`src/rtl/lsu_pkg.sv`:
```
// Shared definitions for the load/store unit: FSM state encoding, funct3
// access size/sign decode and the width of the bus timeout counter.
package lsu_pkg;

   localparam logic [1:0] ST_IDLE = 2'd0;
   localparam logic [1:0] ST_REQ  = 2'd1;
   localparam logic [1:0] ST_DONE = 2'd2;

   localparam logic [2:0] F3_LB  = 3'b000;
   localparam logic [2:0] F3_LH  = 3'b001;
   localparam logic [2:0] F3_LW  = 3'b010;
   localparam logic [2:0] F3_LBU = 3'b100;
   localparam logic [2:0] F3_LHU = 3'b101;
   localparam int         F3_UNS_BIT = 2;

   localparam logic [1:0] SZ_BYTE = 2'd0;
   localparam logic [1:0] SZ_HALF = 2'd1;
   localparam logic [1:0] SZ_WORD = 2'd2;

   localparam int TO_CNT_W = 16;

   // Access size from funct3; stores have no unsigned forms, so those codes fall back to word.
   function automatic logic [1:0] lsu_size(input logic [2:0] f3, input logic is_store);
      logic [1:0] sz;
      case (f3)
         F3_LB, F3_LBU: sz = SZ_BYTE;
         F3_LH, F3_LHU: sz = SZ_HALF;
         F3_LW:         sz = SZ_WORD;
         default:       sz = SZ_WORD;
      endcase
      if (is_store && f3[F3_UNS_BIT]) sz = SZ_WORD;
      return sz;
   endfunction

   // Byte lane of the access with the address forced to natural alignment.
   function automatic logic [1:0] lsu_lane(input logic [1:0] sz, input logic [1:0] a);
      case (sz)
         SZ_BYTE: return a;
         SZ_HALF: return {a[1], 1'b0};
         default: return 2'b00;
      endcase
   endfunction

endpackage

```
`src/rtl/lsu_align.sv`:
```
// Combinational lane steering: byte enables and store-data replication for
// the bus, plus extraction and sign/zero extension of load data.
module lsu_align
   import lsu_pkg::*;
(
   input  logic [1:0]  size_i,
   input  logic        unsigned_i,
   input  logic [1:0]  lane_i,
   input  logic [31:0] wdata_i,
   input  logic [31:0] rword_i,
   output logic [3:0]  be_o,
   output logic [31:0] wdata_o,
   output logic [31:0] rdata_o
);

   logic signed [7:0]  byte_s;
   logic signed [15:0] half_s;

   // Select the addressed lane and format both directions for the access size.
   always_comb begin
      byte_s  = rword_i[{lane_i, 3'b000} +: 8];
      half_s  = rword_i[{lane_i[1], 4'b0000} +: 16];
      be_o    = 4'b1111;
      wdata_o = wdata_i;
      rdata_o = rword_i;
      case (size_i)
         SZ_BYTE: begin
            be_o    = 4'b0001 << lane_i;
            wdata_o = {4{wdata_i[7:0]}};
            rdata_o = unsigned_i ? {24'd0, byte_s} : {{24{byte_s[7]}}, byte_s};
         end
         SZ_HALF: begin
            be_o    = 4'b0011 << {lane_i[1], 1'b0};
            wdata_o = {2{wdata_i[15:0]}};
            rdata_o = unsigned_i ? {16'd0, half_s} : {{16{half_s[15]}}, half_s};
         end
         default: ;
      endcase
   end

endmodule

```
`src/rtl/load_store_unit.sv`:
```
// Load/store unit: converts core loads/stores into a req/ack bus transaction,
// formats load data and stalls the core until the access retires.
// Optional macro LSU_MISALIGN_EXC_EN: misaligned half/word accesses skip the
// bus and retire with misaligned=1; otherwise addresses are naturally aligned.
module load_store_unit
   import lsu_pkg::*;
#(
   parameter int TIMEOUT = 16
) (
   input  logic        clk,
   input  logic        reset_n,
   input  logic        mem_rd,
   input  logic        mem_wr,
   input  logic [2:0]  funct3,
   input  logic [31:0] addr,
   input  logic [31:0] wdata,
   output logic [31:0] rdata,
   output logic        stall,
   output logic        bus_err,
   output logic        misaligned,
   output logic        bus_req,
   output logic        bus_we,
   output logic [31:0] bus_addr,
   output logic [3:0]  bus_be,
   output logic [31:0] bus_wdata,
   input  logic        bus_ack,
   input  logic [31:0] bus_rdata
);

   localparam logic [TO_CNT_W-1:0] TO_LAST = TO_CNT_W'(TIMEOUT - 1);

   logic [1:0]          state_q, state_d;
   logic [TO_CNT_W-1:0] cnt_q, cnt_d;
   logic                bus_req_q, bus_req_d;
   logic                bus_we_q, bus_we_d;
   logic [31:0]         bus_addr_q, bus_addr_d;
   logic [3:0]          bus_be_q, bus_be_d;
   logic [31:0]         bus_wdata_q, bus_wdata_d;
   logic [31:0]         rdata_q, rdata_d;
   logic                bus_err_q, bus_err_d;
   logic                mis_q, mis_d;
   logic [1:0]          size_q, lane_q;
   logic                uns_q;

   logic        req_any, exc_c;
   logic [1:0]  size_c, lane_c;
   logic [3:0]  st_be;
   logic [31:0] st_wdata, ld_rdata;
   logic [31:0] unused_st_rdata, unused_ld_wdata;
   logic [3:0]  unused_ld_be;

   assign req_any = mem_rd | mem_wr;
   assign size_c  = lsu_size(funct3, mem_wr);
   assign lane_c  = lsu_lane(size_c, addr[1:0]);

`ifdef LSU_MISALIGN_EXC_EN
   assign exc_c = ((size_c == SZ_HALF) && addr[0]) ||
                  ((size_c == SZ_WORD) && (addr[1:0] != 2'b00));
`else
   assign exc_c = 1'b0;
`endif

   lsu_align u_st_align (
      .size_i     (size_c),
      .unsigned_i (funct3[F3_UNS_BIT]),
      .lane_i     (lane_c),
      .wdata_i    (wdata),
      .rword_i    (32'd0),
      .be_o       (st_be),
      .wdata_o    (st_wdata),
      .rdata_o    (unused_st_rdata)
   );

   lsu_align u_ld_align (
      .size_i     (size_q),
      .unsigned_i (uns_q),
      .lane_i     (lane_q),
      .wdata_i    (32'd0),
      .rword_i    (bus_rdata),
      .be_o       (unused_ld_be),
      .wdata_o    (unused_ld_wdata),
      .rdata_o    (ld_rdata)
   );

   // Next-state logic for the IDLE -> REQ -> DONE access sequence.
   always_comb begin
      state_d     = state_q;
      cnt_d       = cnt_q;
      bus_req_d   = bus_req_q;
      bus_we_d    = bus_we_q;
      bus_addr_d  = bus_addr_q;
      bus_be_d    = bus_be_q;
      bus_wdata_d = bus_wdata_q;
      rdata_d     = 32'd0;
      bus_err_d   = 1'b0;
      mis_d       = 1'b0;
      case (state_q)
         ST_IDLE: begin
            if (req_any) begin
               if (exc_c) begin
                  state_d = ST_DONE;
                  mis_d   = 1'b1;
               end else begin
                  state_d     = ST_REQ;
                  cnt_d       = '0;
                  bus_req_d   = 1'b1;
                  bus_we_d    = mem_wr;
                  bus_addr_d  = {addr[31:2], 2'b00};
                  bus_be_d    = st_be;
                  bus_wdata_d = mem_wr ? st_wdata : 32'd0;
               end
            end
         end
         ST_REQ: begin
            if (bus_ack) begin
               state_d   = ST_DONE;
               bus_req_d = 1'b0;
               rdata_d   = bus_we_q ? 32'd0 : ld_rdata;
            end else if ((TIMEOUT != 0) && (cnt_q == TO_LAST)) begin
               state_d   = ST_DONE;
               bus_req_d = 1'b0;
               bus_err_d = 1'b1;
            end else begin
               cnt_d = cnt_q + 1'b1;
            end
         end
         default: state_d = ST_IDLE;
      endcase
   end

   // Control and output registers; reset drops an in-flight request at once.
   always_ff @(posedge clk or negedge reset_n) begin
      if (!reset_n) begin
         state_q     <= ST_IDLE;
         cnt_q       <= '0;
         bus_req_q   <= 1'b0;
         bus_we_q    <= 1'b0;
         bus_addr_q  <= 32'd0;
         bus_be_q    <= 4'd0;
         bus_wdata_q <= 32'd0;
         rdata_q     <= 32'd0;
         bus_err_q   <= 1'b0;
         mis_q       <= 1'b0;
      end else begin
         state_q     <= state_d;
         cnt_q       <= cnt_d;
         bus_req_q   <= bus_req_d;
         bus_we_q    <= bus_we_d;
         bus_addr_q  <= bus_addr_d;
         bus_be_q    <= bus_be_d;
         bus_wdata_q <= bus_wdata_d;
         rdata_q     <= rdata_d;
         bus_err_q   <= bus_err_d;
         mis_q       <= mis_d;
      end
   end

   // Access shape kept for formatting the returned load word.
   always_ff @(posedge clk) begin
      if ((state_q == ST_IDLE) && req_any) begin
         size_q <= size_c;
         lane_q <= lane_c;
         uns_q  <= funct3[F3_UNS_BIT];
      end
   end

   assign stall      = ((state_q == ST_IDLE) && req_any) || (state_q == ST_REQ);
   assign rdata      = rdata_q;
   assign bus_err    = bus_err_q;
   assign misaligned = mis_q;
   assign bus_req    = bus_req_q;
   assign bus_we     = bus_we_q;
   assign bus_addr   = bus_addr_q;
   assign bus_be     = bus_be_q;
   assign bus_wdata  = bus_wdata_q;

endmodule

```
`config.mk`:
```
export PLATFORM = asap7
export DESIGN_NAME = load_store_unit
export DESIGN_NICKNAME = d
export VERILOG_FILES = /design/src/rtl/lsu_pkg.sv /design/src/rtl/lsu_align.sv /design/src/rtl/load_store_unit.sv
export SDC_FILE = /design/constraint.sdc
export NUM_CORES = 1
export LEC_CHECK = 0
export ABC_AREA = 1
export BUFFER_PORTS_ARGS = -buffer_cell BUFx2_ASAP7_75t_R
export CAP_MARGIN = 20
export CORE_UTILIZATION = 35
export CORNER = TC
export DETAILED_ROUTE_END_ITERATION = 16
export PLACE_DENSITY = 0.65
export SYNTH_ARGS = -nofsm -noshare
export SYNTH_HDL_FRONTEND = slang
export SYNTH_SLANG_ARGS = --single-unit
```
`constraint.sdc`:
```
# times in ps, capacitances in fF
create_clock -name clk -period 240 [get_ports clk]
set_input_delay 60 -clock clk [delete_from_list [all_inputs] [get_ports clk]]
set_output_delay 60 -clock clk [all_outputs]
set_load 0.5 [all_outputs]
```
* Word level (Yosys, flattened, before mapping)
Index checks and enable logic that the tools add are counted.
Cells by class: add/subtract/negate cells 1, shift-type cells 4, equality and inequality tests 11, muxes and demuxes 27, reductions and logical operators 14, bitwise operators 1
Operators with widths (number):
- two-way mux 32 bit | 6
- case mux 32 bit (2 select lines) | 2
- two-way mux 16 bit | 3
- case mux 16 bit (2 select lines) | 1
- indexed part select 32 x 6 -> 16 bit | 1
- indexed part select 32 x 6 -> 8 bit | 1
- adder 16 x 1 -> 16 bit (second input constant) | 1
- equality test 16 x 4 -> 1 bit (second input constant) | 1
- case mux 2 bit (2 select lines) | 3
- two-way mux 2 bit | 4
- case mux 4 bit (2 select lines) | 1
- equality test 2 x 1 -> 1 bit (second input constant) | 3
- equality test 3 bit (second input constant) | 2
- logical NOT 2 bit | 3
- two-way mux 1 bit | 6
- != test 2 bit (second input constant) | 3
- AND reduction 2 bit | 2
- AND reduction 4 bit | 1
- OR reduction 2 bit | 2
- left shift 1 x 2 -> 4 bit (first input constant) | 1
- left shift 2 x 2 -> 4 bit (first input constant) | 1
- equality test 3 x 1 -> 1 bit (second input constant) | 1
- logical NOT 3 bit | 1
- != test 3 bit (second input constant) | 1
- 6 further kinds | 7
Storage, ports and cells: bits of input ports 104, logic and storage cells 70, output and inout bits 105, register bits after elaboration 124

* Depth between registers and ports, before layout
Gate-level depths: netlist of run 1.
word-level depth 8, depth in mapped cells 9, mapped depth without buffers 8

* Modules after synthesis
A second synthesis of run 1 with hierarchy kept.
Unflattened totals: cell total of the unflattened synthesis 948, area total of the unflattened synthesis 122.691 um^2
By module, submodules not included:
- load_store_unit | area each 84.112 um^2, times used 1, sequential area each 46.569 um^2, cells each 574
- lsu_align | area each 19.289 um^2, times used 2, sequential area each 0.000 um^2, cells each 187

* Worst setup path after synthesis of run 1
No wires, ideal clock.
path kind register to register, from register cnt_q[2], to register cnt_q[11], data required time 213.5 ps, setup slack -8.2 ps, path buffers 1, library setup time 26.5 ps, data arrival time 221.7 ps, period minus slack after synthesis 248.2 ps, stages on the path, launching flop included 8, cell sequence DFFASRHQNx1 > NOR2x1 > AND2x2 > NAND2x1 > OAI21x1 > BUFx3 > AOI21x1 > AOI21x1
On the way: word-level cells in the longest chain between the ends 4, elaborated cells on any way between the ends 7, those cells by class add/sub: 1; eq/ne: 2; mux: 3; reduce/logical: 1
Ends and longest elaborated chain:
- start: declaration | line load_store_unit.sv:33 | logic [TO_CNT_W-1:0] cnt_q, cnt_d;
- start signal: assignment | line load_store_unit.sv:146 | cnt_q <= cnt_d;
- adder 16 x 1 -> 16 bit | line load_store_unit.sv:124 | cnt_d = cnt_q + 1'b1;
- two-way mux 16 bit | line load_store_unit.sv:119 | end else if ((TIMEOUT != 0) && (cnt_q == TO_LAST)) begin
- two-way mux 16 bit | line load_store_unit.sv:115 | if (bus_ack) begin
- case mux 16 bit (2 select lines) | line load_store_unit.sv:97 | case (state_q)
Parallel ways exist; a longest one is shown, timed or not. The select of a mux whose other input is x is not followed. A chain may end at the register's enable or synchronous reset.

* Final worst setup path of run 1
from register state_q[1], to output port stall
On the way: word-level cells in the longest chain between the ends 3, elaborated cells on any way between the ends 4, those cells by class eq/ne: 1; reduce/logical: 3
Ends and longest elaborated chain:
- start: declaration | line load_store_unit.sv:32 | logic [1:0] state_q, state_d;
- start signal: assignment | line load_store_unit.sv:145 | state_q <= state_d;
- logical NOT 2 bit | line load_store_unit.sv:167 | assign stall = ((state_q == ST_IDLE) && req_any) || (state_q == ST_REQ);
- logical AND 1 bit | line load_store_unit.sv:167
- logical OR 1 bit * | line load_store_unit.sv:167
- end: declaration | line load_store_unit.sv:18 | output logic stall,
Mark *: on every way between the ends. The rest lies on a longest branch, timed or not.

==> results of run 1 <==
-- per-stage QoR --
stage               cells  utilization, %  total power (W)
finish               1380           51.37         0.003329
floorplan             890               -         0.001912
global route         1380           51.37         0.003454
CTS                  1351           49.72         0.003150
detailed placement   1250           45.72         0.002366
global placement     1250           45.72         0.002360
-- what timing repair did --
item                                   in CTS  in global routing
pin swaps                                  18                 11
setup buffers                              27                 23
setup endpoints to repair                  44                172
resized for setup                          33                 79
hold buffers                               43                  4
cloned                                      0                  4
endpoints found under the hold margin      58                  7
-- final cells by class --
class                   instances  area [sq um]  share of cell area [%]
flip-flops and latches        124         46.57                   31.83
multi-input cells             444         45.05                   30.80
clock buffers                  24         4.403                   3.010
tie cells                     122         5.336                   3.648
well taps                     124         3.616                   2.472
repair inverters                1       0.08748                 0.05980
inverters                     155         7.013                   4.794
clock inverters                 7        0.6415                  0.4386
repair buffers                379         33.56                   22.94
-- critical path, stage by stage, from the launching register on --
cell and delay, ps:
DFFASRHQNx1 62, BUFx3 24, NAND2x2 9, AO21x2 30
NAND2x2 13, BUFx3 17
-- cell families after synthesis --
family,count (synthesis),synth area share (%)
AND/OR/NAND/NOR,233,21.04
AO/OA/AOI/OAI,210,22.38
buffers and inverters,200,10.77
flip-flops,124,45.56
XOR/XNOR,1,0.1569
other,2,0.08559
-- state kept, by name, summed over array words and instances, names as in the netlist --
| name | cells |
|---|---|
| rdata | 32 |
| bus_err | 1 |
| bus_we | 1 |
| bus_be | 4 |
| uns_q | 1 |
| bus_req | 1 |
| size_q | 2 |
| lane_q | 2 |
| bus_wdata | 32 |
| state_q | 2 |
| cnt_q | 16 |
| bus_addr | 30 |
-- metal layers --
| metal | part of all wire [%] | routed length, um | vias up |
|---|---|---|---|
| M5 | 4.1 | 105 | 2 |
| M2 | 37 | 959 | 4330 |
| M7 | 0 | 0 | - |
| M6 | 0 | 0 | 0 |
| M1 | - | - | 3201 |
| M4 | 11 | 276 | 112 |
| M3 | 48 | 1233 | 468 |
-- power by group through the flow --
| stage | Sequential [W] | Clock [W] | Combinational [W] |
|---|---|---|---|
| final | 0.000885 | 0.000649 | 0.00179 |
| after global routing | 0.000894 | 0.000679 | 0.00188 |
| after detailed placement | 0.000899 | 0 | 0.00147 |
| after floorplan | 0.000886 | 0 | 0.00103 |
| after global placement | 0.000899 | 0 | 0.00146 |
| after CTS | 0.000885 | 0.000657 | 0.00161 |
-- how the worst min path moves through the flow --
stage                                         start                         to  depth (start not counted)  slack [ps]
after floorplan                             reset_n   bus_addr[10]$_DFFE_PN0P_                          0          39
final                                 bus_rdata[16]        rdata[16]$_DFF_PN0_                          3           4
after detailed placement   bus_wdata[9]$_DFFE_PN0P_   bus_wdata[9]$_DFFE_PN0P_                          1          57
after global routing                  bus_rdata[27]        rdata[27]$_DFF_PN0_                          3         0.3
after CTS                             bus_rdata[30]        rdata[30]$_DFF_PN0_                          3           1
after global placement    bus_wdata[14]$_DFFE_PN0P_  bus_wdata[14]$_DFFE_PN0P_                          1          57
-- cells in the mapped netlist (10+ instances only) --
cell,number
NOR2x1,36
AND3x1,10
OAI22x1,10
DFFASRHQNx1,119
OAI21x1,50
INVx1,150
OA21x2,16
AOI21x1,55
AND2x2,56
NAND2x1,110
BUFx2,25
AO21x1,65
AO22x1,11
==> flow_metrics.py, run 1 <==
metrics = {
    "status": {
        "status": "complete, but fails checks",
        "violations": "negative setup slack",
    },
    "grt": {
        "grtUsagem4_pct": 3.547,
        "grt_pass1_vias": 7758,
        "grt.total_usage_pct": 8.480,
        "m2_usage_pct": 18.94,
        "grt_first_pass_wirelength_um": 3933,
        "busiest_layer": "M2",
        "grt_max_degree": 34,
        "grt.overflow.total": 0,
        "grtUsagem3_pct": 16.51,
    },
    "route": {
        "postRouteAntennaNets": 0,
        "drtIter0Drc": 126,
        "avgRoutedWirePerCell_um": 1.866,
        "wl_um": 2575,
        "viasPerCell": 5.879,
        "route.detailed.drc": 0,
        "vias": 8113,
        "drtPass1Iterations": 4,
    },
    "die": {
        "start_util_pct": 35.89,
        "die_area_sq_um": 364.4,
        "rows": 62,
        "io_pins": 209,
        "die_h_um": 19.09,
        "core_sq_um": 284.7,
        "die_w_um": 19.09,
    },
    "sta": {
        "timing.final.ws_setup_ps": -60.51,
        "fin_skew_ps": 5.318,
        "setup_tns_ps": -821.5,
        "drv_slew": 0,
        "finalCriticalPeriod_ps": 300.5,
        "tightest_slew_ps": 105.3,
        "timing.hold.ws_ps": 4.444,
        "max-slew-margin-rel_pct": 67.09,
        "grt_setup_unrepaired": "yes",
        "final_min_period_over_clock_period_pct": 125.2,
        "setup-violations-final": 88,
        "finalHoldViolations": 0,
        "fmax_mhz": 3328,
    },
    "pwr": {
        "sw_frac_of_total_pct": 36.48,
        "ir_drop_mv": 7.377,
        "p_sw_w": 0.001214,
        "p_int_w": 0.002114,
        "leakage_nw": 116.1,
        "pwr-share-comb_pct": 53.9,
        "power_frac_seq_pct": 26.6,
        "clkPwrFrac_pct": 19.5,
        "cellPowerDensity_nw_per_um2": 22760,
    },
    "synthesis": {
        "synth_top_cell_by_area": "DFFASRHQNx1",
        "netlist_top_cells_area": "DFFASRHQNx1 44%, NAND2x1 9.4%, INVx1 6.4%",
        "yosysSeqAreaShare_pct": 45.56,
        "postSynthCellCount": 770,
        "ys.flop_type": "DFFASRHQNx1",
        "synth.cell_area_sq_um": 102.2,
        "synth_warnings": 1,
        "synth_seq_cells": 124,
        "synth_top_area_share_pct": 44.14,
        "synth.distinct_cells": 28,
        "async_flop_share_pct": 95.97,
        "syn_avg_cell_area_sq_um": 0.1327,
    },
    "placed_design": {
        "gp_congestion": 0.5576,
        "place_ws_ps": -15.54,
        "io_buffers": 205,
        "placedInstanceArea_sq_um": 130.2,
        "hpwl_um": 1974,
    },
    "layout": {
        "drive_gt1_share_pct": 40.84,
        "area_growth_pct": 43.12,
        "final_cell_area_sq_um": 146.3,
        "fillers": 1496,
        "nNetsFinal": 1348,
        "final_common_cell": "BUFx2",
        "antennaDiodeCount": 0,
        "most-common-layout-cells": "183 x BUFx2, 164 x BUFx3, 146 x INVx1",
    },
    "clock_tree": {
        "clk-insertion-delay-late_ps": 83,
        "root_buffer": "BUFx4",
        "clk_path_buf_depth": 2,
        "cts_buffers": 17,
        "cts_tree": "done",
        "htreeDepth": 4,
        "clkSlewWorstSetupHoldPaths_ps": 14,
        "clock_sink_count": 124,
    },
    "setup_path": {
        "timing.rr.start": "state_q[1]$_DFFE_PN0P_",
        "r2r_slack_ps": -26,
        "crit_start": "state_q[1]$_DFFE_PN0P_",
        "required_ps": 180,
        "critPathLaunchType": "flip-flop",
        "path_class": "reg -> out",
        "cp_max_fo": 2,
        "crit_arrival_ps": 241,
        "reg2reg_to": "cnt_q[6]$_DFFE_PN0P_",
        "crit_end": "stall",
        "end_kind": "primary output",
        "rr_worst_depth": 9,
    },
    "worst_hold_path": {
        "hp-class": "in -> reg",
    },
    "flow_run": {
        "maxCapViolCount": 0,
    },
}
No activity file was read; power rests on OpenSTA's default activity.
==> run 2, diff against run 1 <==
--- a/config.mk
+++ b/config.mk
@@ -8,10 +8,10 @@
 export ABC_AREA = 1
 export BUFFER_PORTS_ARGS = -buffer_cell BUFx2_ASAP7_75t_R
 export CAP_MARGIN = 20
-export CORE_UTILIZATION = 35
+export CORE_UTILIZATION = 50
 export CORNER = TC
 export DETAILED_ROUTE_END_ITERATION = 16
-export PLACE_DENSITY = 0.65
+export PLACE_DENSITY = 0.82
 export SYNTH_ARGS = -nofsm -noshare
 export SYNTH_HDL_FRONTEND = slang
 export SYNTH_SLANG_ARGS = --single-unit
==> constraint.sdc (replaced) <==
# times in ps, capacitances in fF
create_clock -name clk -period 340 [get_ports clk]
set_input_delay 85 -clock clk [delete_from_list [all_inputs] [get_ports clk]]
set_output_delay 85 -clock clk [all_outputs]
set_load 0.5 [all_outputs]
==> run 2 against run 1 <==
Against the previous run:
- the flow now finishes without violations
- final area fell by 12%
- clock power decreased by 28%
- wire length is 11% lower
- via count decreased by 5.8%
- largest cell class unchanged
- worst setup slack better by 69 ps
- core utilization is 13 points higher
- largest power group unchanged
- combinational power is 46% lower
- critical path type unchanged
- non-clock buffer count shrank 147
- sequential power decreased by 28%
==> flow_metrics.py, run 2 (same netlist as run 1, synthesis figures left out) <==
metrics = {
    "status": {
        "status": "complete, no violations",
    },
    "setup_path": {
        "cp_max_fo": 4,
        "path_class": "reg -> out",
        "crit_family": "flip-flops",
        "path_buf_inv": 1,
        "crit_path_frequent_cell": "NAND2x1",
        "critPathLaunchType": "flip-flop",
        "required_ps": 255,
        "path_cells": "NAND2x1, AO21x2, NAND2x1, BUFx2",
        "end_kind": "primary output",
        "crit_arrival_ps": 247,
        "slowest_delay_ps": 72,
        "slowest_stage": "DFFASRHQNx1",
    },
    "clock_tree": {
        "hold_buffers": 0,
        "clkSlewWorstSetupHoldPaths_ps": 14,
        "clk_path_buf_depth": 2,
        "htreeDepth": 4,
        "cts_buffers": 17,
        "cts_tree": "done",
        "clock_sink_count": 124,
        "root_buffer": "BUFx4",
        "clk-insertion-delay-late_ps": 83,
    },
    "placed_design": {
        "dp_cells": 1178,
        "io_buffers": 205,
        "gp_congestion": 0.5909,
        "hpwl_um": 1805,
        "placedInstanceArea_sq_um": 123.8,
    },
    "grt": {
        "m2_usage_pct": 23.58,
        "grt.overflow.total": 0,
        "busiest_layer": "M2",
        "grt_first_pass_wirelength_um": 3647,
        "grtUsagem4_pct": 4.787,
        "grt.total_usage_pct": 10.68,
        "grt_pass1_vias": 7258,
        "grt_max_degree": 46,
        "grtUsagem3_pct": 20.90,
    },
    "pwr": {
        "clkPwrFrac_pct": 22.7,
        "leakage_nw": 89.40,
        "pwr-share-comb_pct": 46.6,
        "power_frac_seq_pct": 30.7,
        "p_int_w": 0.001275,
        "finalPower_w": 0.002061,
        "p_sw_w": 0.0007863,
        "sw_frac_of_total_pct": 38.15,
        "ir_drop_mv": 5.348,
        "cellPowerDensity_nw_per_um2": 15920,
    },
    "sta": {
        "timing.hold.ws_ps": 10.21,
        "fmax_mhz": 3014,
        "drv_slew": 0,
        "max-slew-margin-rel_pct": 46.33,
        "finalHoldViolations": 0,
        "setup-violations-final": 0,
        "finalCriticalPeriod_ps": 331.8,
        "fin_skew_ps": 5.292,
        "tightest_slew_ps": 171.7,
        "final_min_period_over_clock_period_pct": 97.58,
    },
    "die": {
        "rows": 52,
        "core_sq_um": 200.2,
        "die_h_um": 16.30,
        "die_area_sq_um": 265.6,
        "io_pins": 209,
        "die_w_um": 16.30,
        "start_util_pct": 51.06,
    },
    "layout": {
        "regArea_sq_um": 46.57,
        "most-common-layout-cells": "205 x BUFx2, 149 x INVx1, 119 x DFFASRHQNx1, 119 x TIEHIx1, 109 x NAND2x1",
        "fin_util_pct": 64.67,
        "final_cell_area_sq_um": 129.4,
        "instances_no_fill": 1213,
        "drive_gt1_share_pct": 31.92,
        "nNetsFinal": 1200,
        "area_growth_pct": 26.65,
        "multi_input_area_sq_um": 44.61,
        "fillers": 1055,
        "final_common_cell": "BUFx2",
        "antennaDiodeCount": 0,
    },
    "route": {
        "route.detailed.drc": 0,
        "drtPass1Iterations": 3,
        "drtIter0Drc": 240,
        "postRouteAntennaNets": 0,
        "avgRoutedWirePerCell_um": 1.899,
        "viasPerCell": 6.298,
        "wl_um": 2303,
        "vias": 7639,
    },
    "flow_run": {
        "maxCapViolCount": 0,
    },
    "worst_hold_path": {
        "hp-class": "in -> async",
    },
}
-- run 2: power by group through the flow --
stage          clock network (W)  registers (W)  logic [W]
6_report                0.000468       0.000633   0.000960
3_3_place_gp                   0       0.000638   0.000943
2_1_floorplan                  0       0.000625   0.000719
4_1_cts                 0.000470       0.000634   0.000959
3_5_place_dp                   0       0.000640   0.000950
5_1_grt                 0.000485       0.000641    0.00101
-- run 2: timing repair --
item / CTS / global route
setup endpoints to repair: 1 / 1
gates cloned: 0 / 0
endpoints found under the hold margin: 0 / 0
setup buffers: 1 / 2
gates resized for setup: 2 / 1
pin swaps: 2 / 0
-- run 2: layout make-up --
type,instances,area share (%)
clock buffers,24,3.559
tie cells,122,4.123
inverters,155,5.328
clock inverters,8,0.4843
repair buffers,232,13.72
flip-flops and latches,124,35.98
multi-input cells,444,34.47
well taps,104,2.343
-- run 2: per-stage QoR --
step,setup TNS (ps),setup slack (ps)
6_report,0,8.244
5_1_grt,-0.5985,-0.5985
4_1_cts,0,0.3852
3_3_place_gp,0,46.64
2_1_floorplan,0,54.44
3_5_place_dp,0,40.66
-- run 2: worst paths after layout --
| check | endpoint | slack, ps | cells after the start | startpoint |
|---|---|---|---|---|
| max | stall | 8 | 4 | state_q[1]$_DFFE_PN0P_ |
| min | bus_wdata[0]$_DFFE_PN0P_ | 10 | 1 | reset_n |
| max reg2reg | cnt_q[1]$_DFFE_PN0P_ | 52 | 7 | cnt_q[2]$_DFFE_PN0P_ |
| min reg2reg | bus_wdata[11]$_DFFE_PN0P_ | 57 | 1 | bus_wdata[11]$_DFFE_PN0P_ |
| max in group asynchronous | rdata[30]$_DFF_PN0_ | 223 | 2 | reset_n |
| min in group clk | bus_addr[24]$_DFFE_PN0P_ | 22 | 2 | addr[24] |
-- run 2: metal layers --
metal	wire, um	part of all wire [%]	vias up
M5	126	5.5	0
M4	317	14	120
M6	0	0	0
M3	1086	47	554
M2	772	34	4059
M1	-	-	2906
M7	0	0	-
==> run 3, diff against run 2 <==
--- a/config.mk
+++ b/config.mk
@@ -11,7 +11,7 @@
 export CORE_UTILIZATION = 50
 export CORNER = TC
 export DETAILED_ROUTE_END_ITERATION = 16
-export PLACE_DENSITY = 0.82
+export PLACE_DENSITY = 0.77
 export SYNTH_ARGS = -nofsm -noshare
 export SYNTH_HDL_FRONTEND = slang
 export SYNTH_SLANG_ARGS = --single-unit
==> run 3 against run 2 <==
Against the previous run:
- clock skew hardly changed
- final area is 0.96% higher
- cell count is 0.58% higher
- first-iteration DRC count is 27% lower
- power is 0.55% lower
- wire length is 0.30% lower
- worst setup slack better by 1.6 ps
- combinational power is 0.4% higher
- largest cell class unchanged
- largest power group unchanged
- die area stayed put
- hold slack worse by 0.094 ps
- clock power is 3% lower
==> flow_metrics.py, run 3 (same netlist as run 1, synthesis figures left out) <==
metrics = {
    "sta": {
        "max-slew-margin-rel_pct": 43.85,
        "finalCriticalPeriod_ps": 330.2,
        "tightest_slew_ps": 179.7,
        "timing.final.ws_setup_ps": 9.818,
        "setup-violations-final": 0,
        "timing.hold.ws_ps": 10.12,
        "fmax_mhz": 3029,
        "drv_slew": 0,
        "final_min_period_over_clock_period_pct": 97.11,
        "finalHoldViolations": 0,
        "fin_skew_ps": 5.319,
        "setup_tns_ps": 0,
    },
    "clock_tree": {
        "cts_buffers": 17,
        "clock_sink_count": 124,
        "htreeDepth": 4,
        "clkSlewWorstSetupHoldPaths_ps": 16,
        "clk-insertion-delay-late_ps": 84,
        "root_buffer": "BUFx4",
        "cts_tree": "done",
        "clk_path_buf_depth": 2,
    },
    "setup_path": {
        "timing.rr.start": "cnt_q[1]$_DFFE_PN0P_",
        "r2r_slack_ps": 49,
        "rr_worst_depth": 7,
        "cp_max_fo": 5,
        "end_kind": "primary output",
        "path_class": "reg -> out",
        "critPathLaunchType": "flip-flop",
        "reg2reg_to": "cnt_q[13]$_DFFE_PN0P_",
        "crit_arrival_ps": 245,
        "required_ps": 255,
    },
    "layout": {
        "most-common-layout-cells": "205 x BUFx2, 150 x INVx1, 119 x DFFASRHQNx1, 119 x TIEHIx1, 109 x NAND2x1",
        "fin_util_pct": 65.29,
        "nNetsFinal": 1207,
        "final_common_cell": "BUFx2",
        "antennaDiodeCount": 0,
        "drive_gt1_share_pct": 32.26,
        "area_growth_pct": 27.86,
    },
    "route": {
        "wl_m2_um": 801,
        "wl_um": 2296,
        "avgRoutedWirePerCell_um": 1.882,
        "drtIter0Drc": 175,
        "postRouteAntennaNets": 0,
        "vias": 7650,
        "route.m3.wl_um": 1062,
        "viasPerCell": 6.270,
        "route.detailed.drc": 0,
        "wl_m4_um": 297,
        "drtPass1Iterations": 3,
    },
    "die": {
        "core_sq_um": 200.2,
        "die_area_sq_um": 265.6,
        "die_w_um": 16.30,
        "die_h_um": 16.30,
        "io_pins": 209,
        "start_util_pct": 51.06,
        "rows": 52,
    },
    "grt": {
        "grt.overflow.total": 0,
        "grt.total_usage_pct": 10.58,
        "grt_pass1_vias": 7116,
        "grt_first_pass_wirelength_um": 3592,
        "grt_max_degree": 68,
    },
    "placed_design": {
        "io_buffers": 205,
        "place_ws_ps": 42.45,
        "hpwl_um": 1767,
        "gp_congestion": 0.5668,
    },
    "pwr": {
        "finalPower_w": 0.002050,
        "ir_drop_mv": 6.034,
        "leakage_nw": 90.50,
        "cellPowerDensity_nw_per_um2": 15680,
    },
    "flow_run": {
        "maxCapViolCount": 0,
    },
    "status": {
        "status": "complete, no violations",
    },
    "worst_hold_path": {
        "hp-class": "in -> async",
    },
}
[run 3: cell types whose count changed in the layout (fill, tap and decap cells not counted)]
cell	previous run	this run
BUFx10	20	18
BUFx3	20	27
BUFx4f	1	0
BUFx6f	7	6
BUFx8	2	1
CKINVDCx5p33	0	3
CKINVDCx6p67	0	1
INVx1	149	150
INVx2	4	3
INVx3	8	6
INVx4	1	2
INVx6	0	2
[run 3: power by group]
group	internal, W	switching [W]	leakage (nW)
Combinational	0.000431	0.000532	63.5
Clock	0.000249	0.000205	7.13
Sequential	0.000561	0.0000717	19.9
Total	0.00124	0.000808	90.5
[run 3: cell type report]
cell class | count | area, sq um
Clock buffer | 19 | 3.747
Sequential cell | 124 | 46.57
Timing Repair Buffer | 239 | 18.39
Tie cell | 122 | 5.336
Fill cell | 1103 | 69.47
Clock inverter | 13 | 2.114
Inverter | 155 | 6.882
Multi-Input combinational cell | 444 | 44.61
Tap cell | 104 | 3.033
[run 3: stage by stage]
step | instance area, sq um | instances
CTS | 129.9 | 1212
finish | 130.7 | 1220
floorplan | 107.5 | 890
global route | 130.7 | 1220
detailed placement | 124.0 | 1180
global placement | 124.0 | 1180
[run 3: layer usage]
layer | part of all wire [%] | track usage [%] | up-vias
M6 | 0 | 0 | 4
M3 | 46 | 20.16 | 546
M7 | 0 | 0 | -
M2 | 35 | 23.92 | 4055
M4 | 13 | 4.357 | 121
M1 | - | - | 2920
M5 | 5.8 | 3.892 | 4
[run 3: worst max path at each step]
stage / start / end / slack (ps) / depth (start not counted)
after floorplan: mem_wr / stall / 54 / 6
final: state_q[1]$_DFFE_PN0P_ / stall / 10 / 5
after global placement: mem_wr / bus_wdata[25]$_DFFE_PN0P_ / 49 / 8
after global routing: state_q[1]$_DFFE_PN0P_ / stall / -0.2 / 5
after detailed placement: mem_wr / bus_wdata[25]$_DFFE_PN0P_ / 42 / 8
after CTS: state_q[0]$_DFFE_PN0P_ / stall / 0.2 / 5
[run 3: what timing repair did]
item                       in CTS  in global routing
pin swaps                       0                  1
setup buffers                   0                  7
resized for setup               3                  1
setup endpoints to repair       1                  1
gates cloned                    0                  1
hold buffers                    0                  0
[run 3: critical path: stages, from the launching register on]
cell and delay [ps]:
DFFASRHQNx1 64, BUFx3 26, NAND2x2 15, BUFx6f 22, NAND2x1 11, BUFx2 21
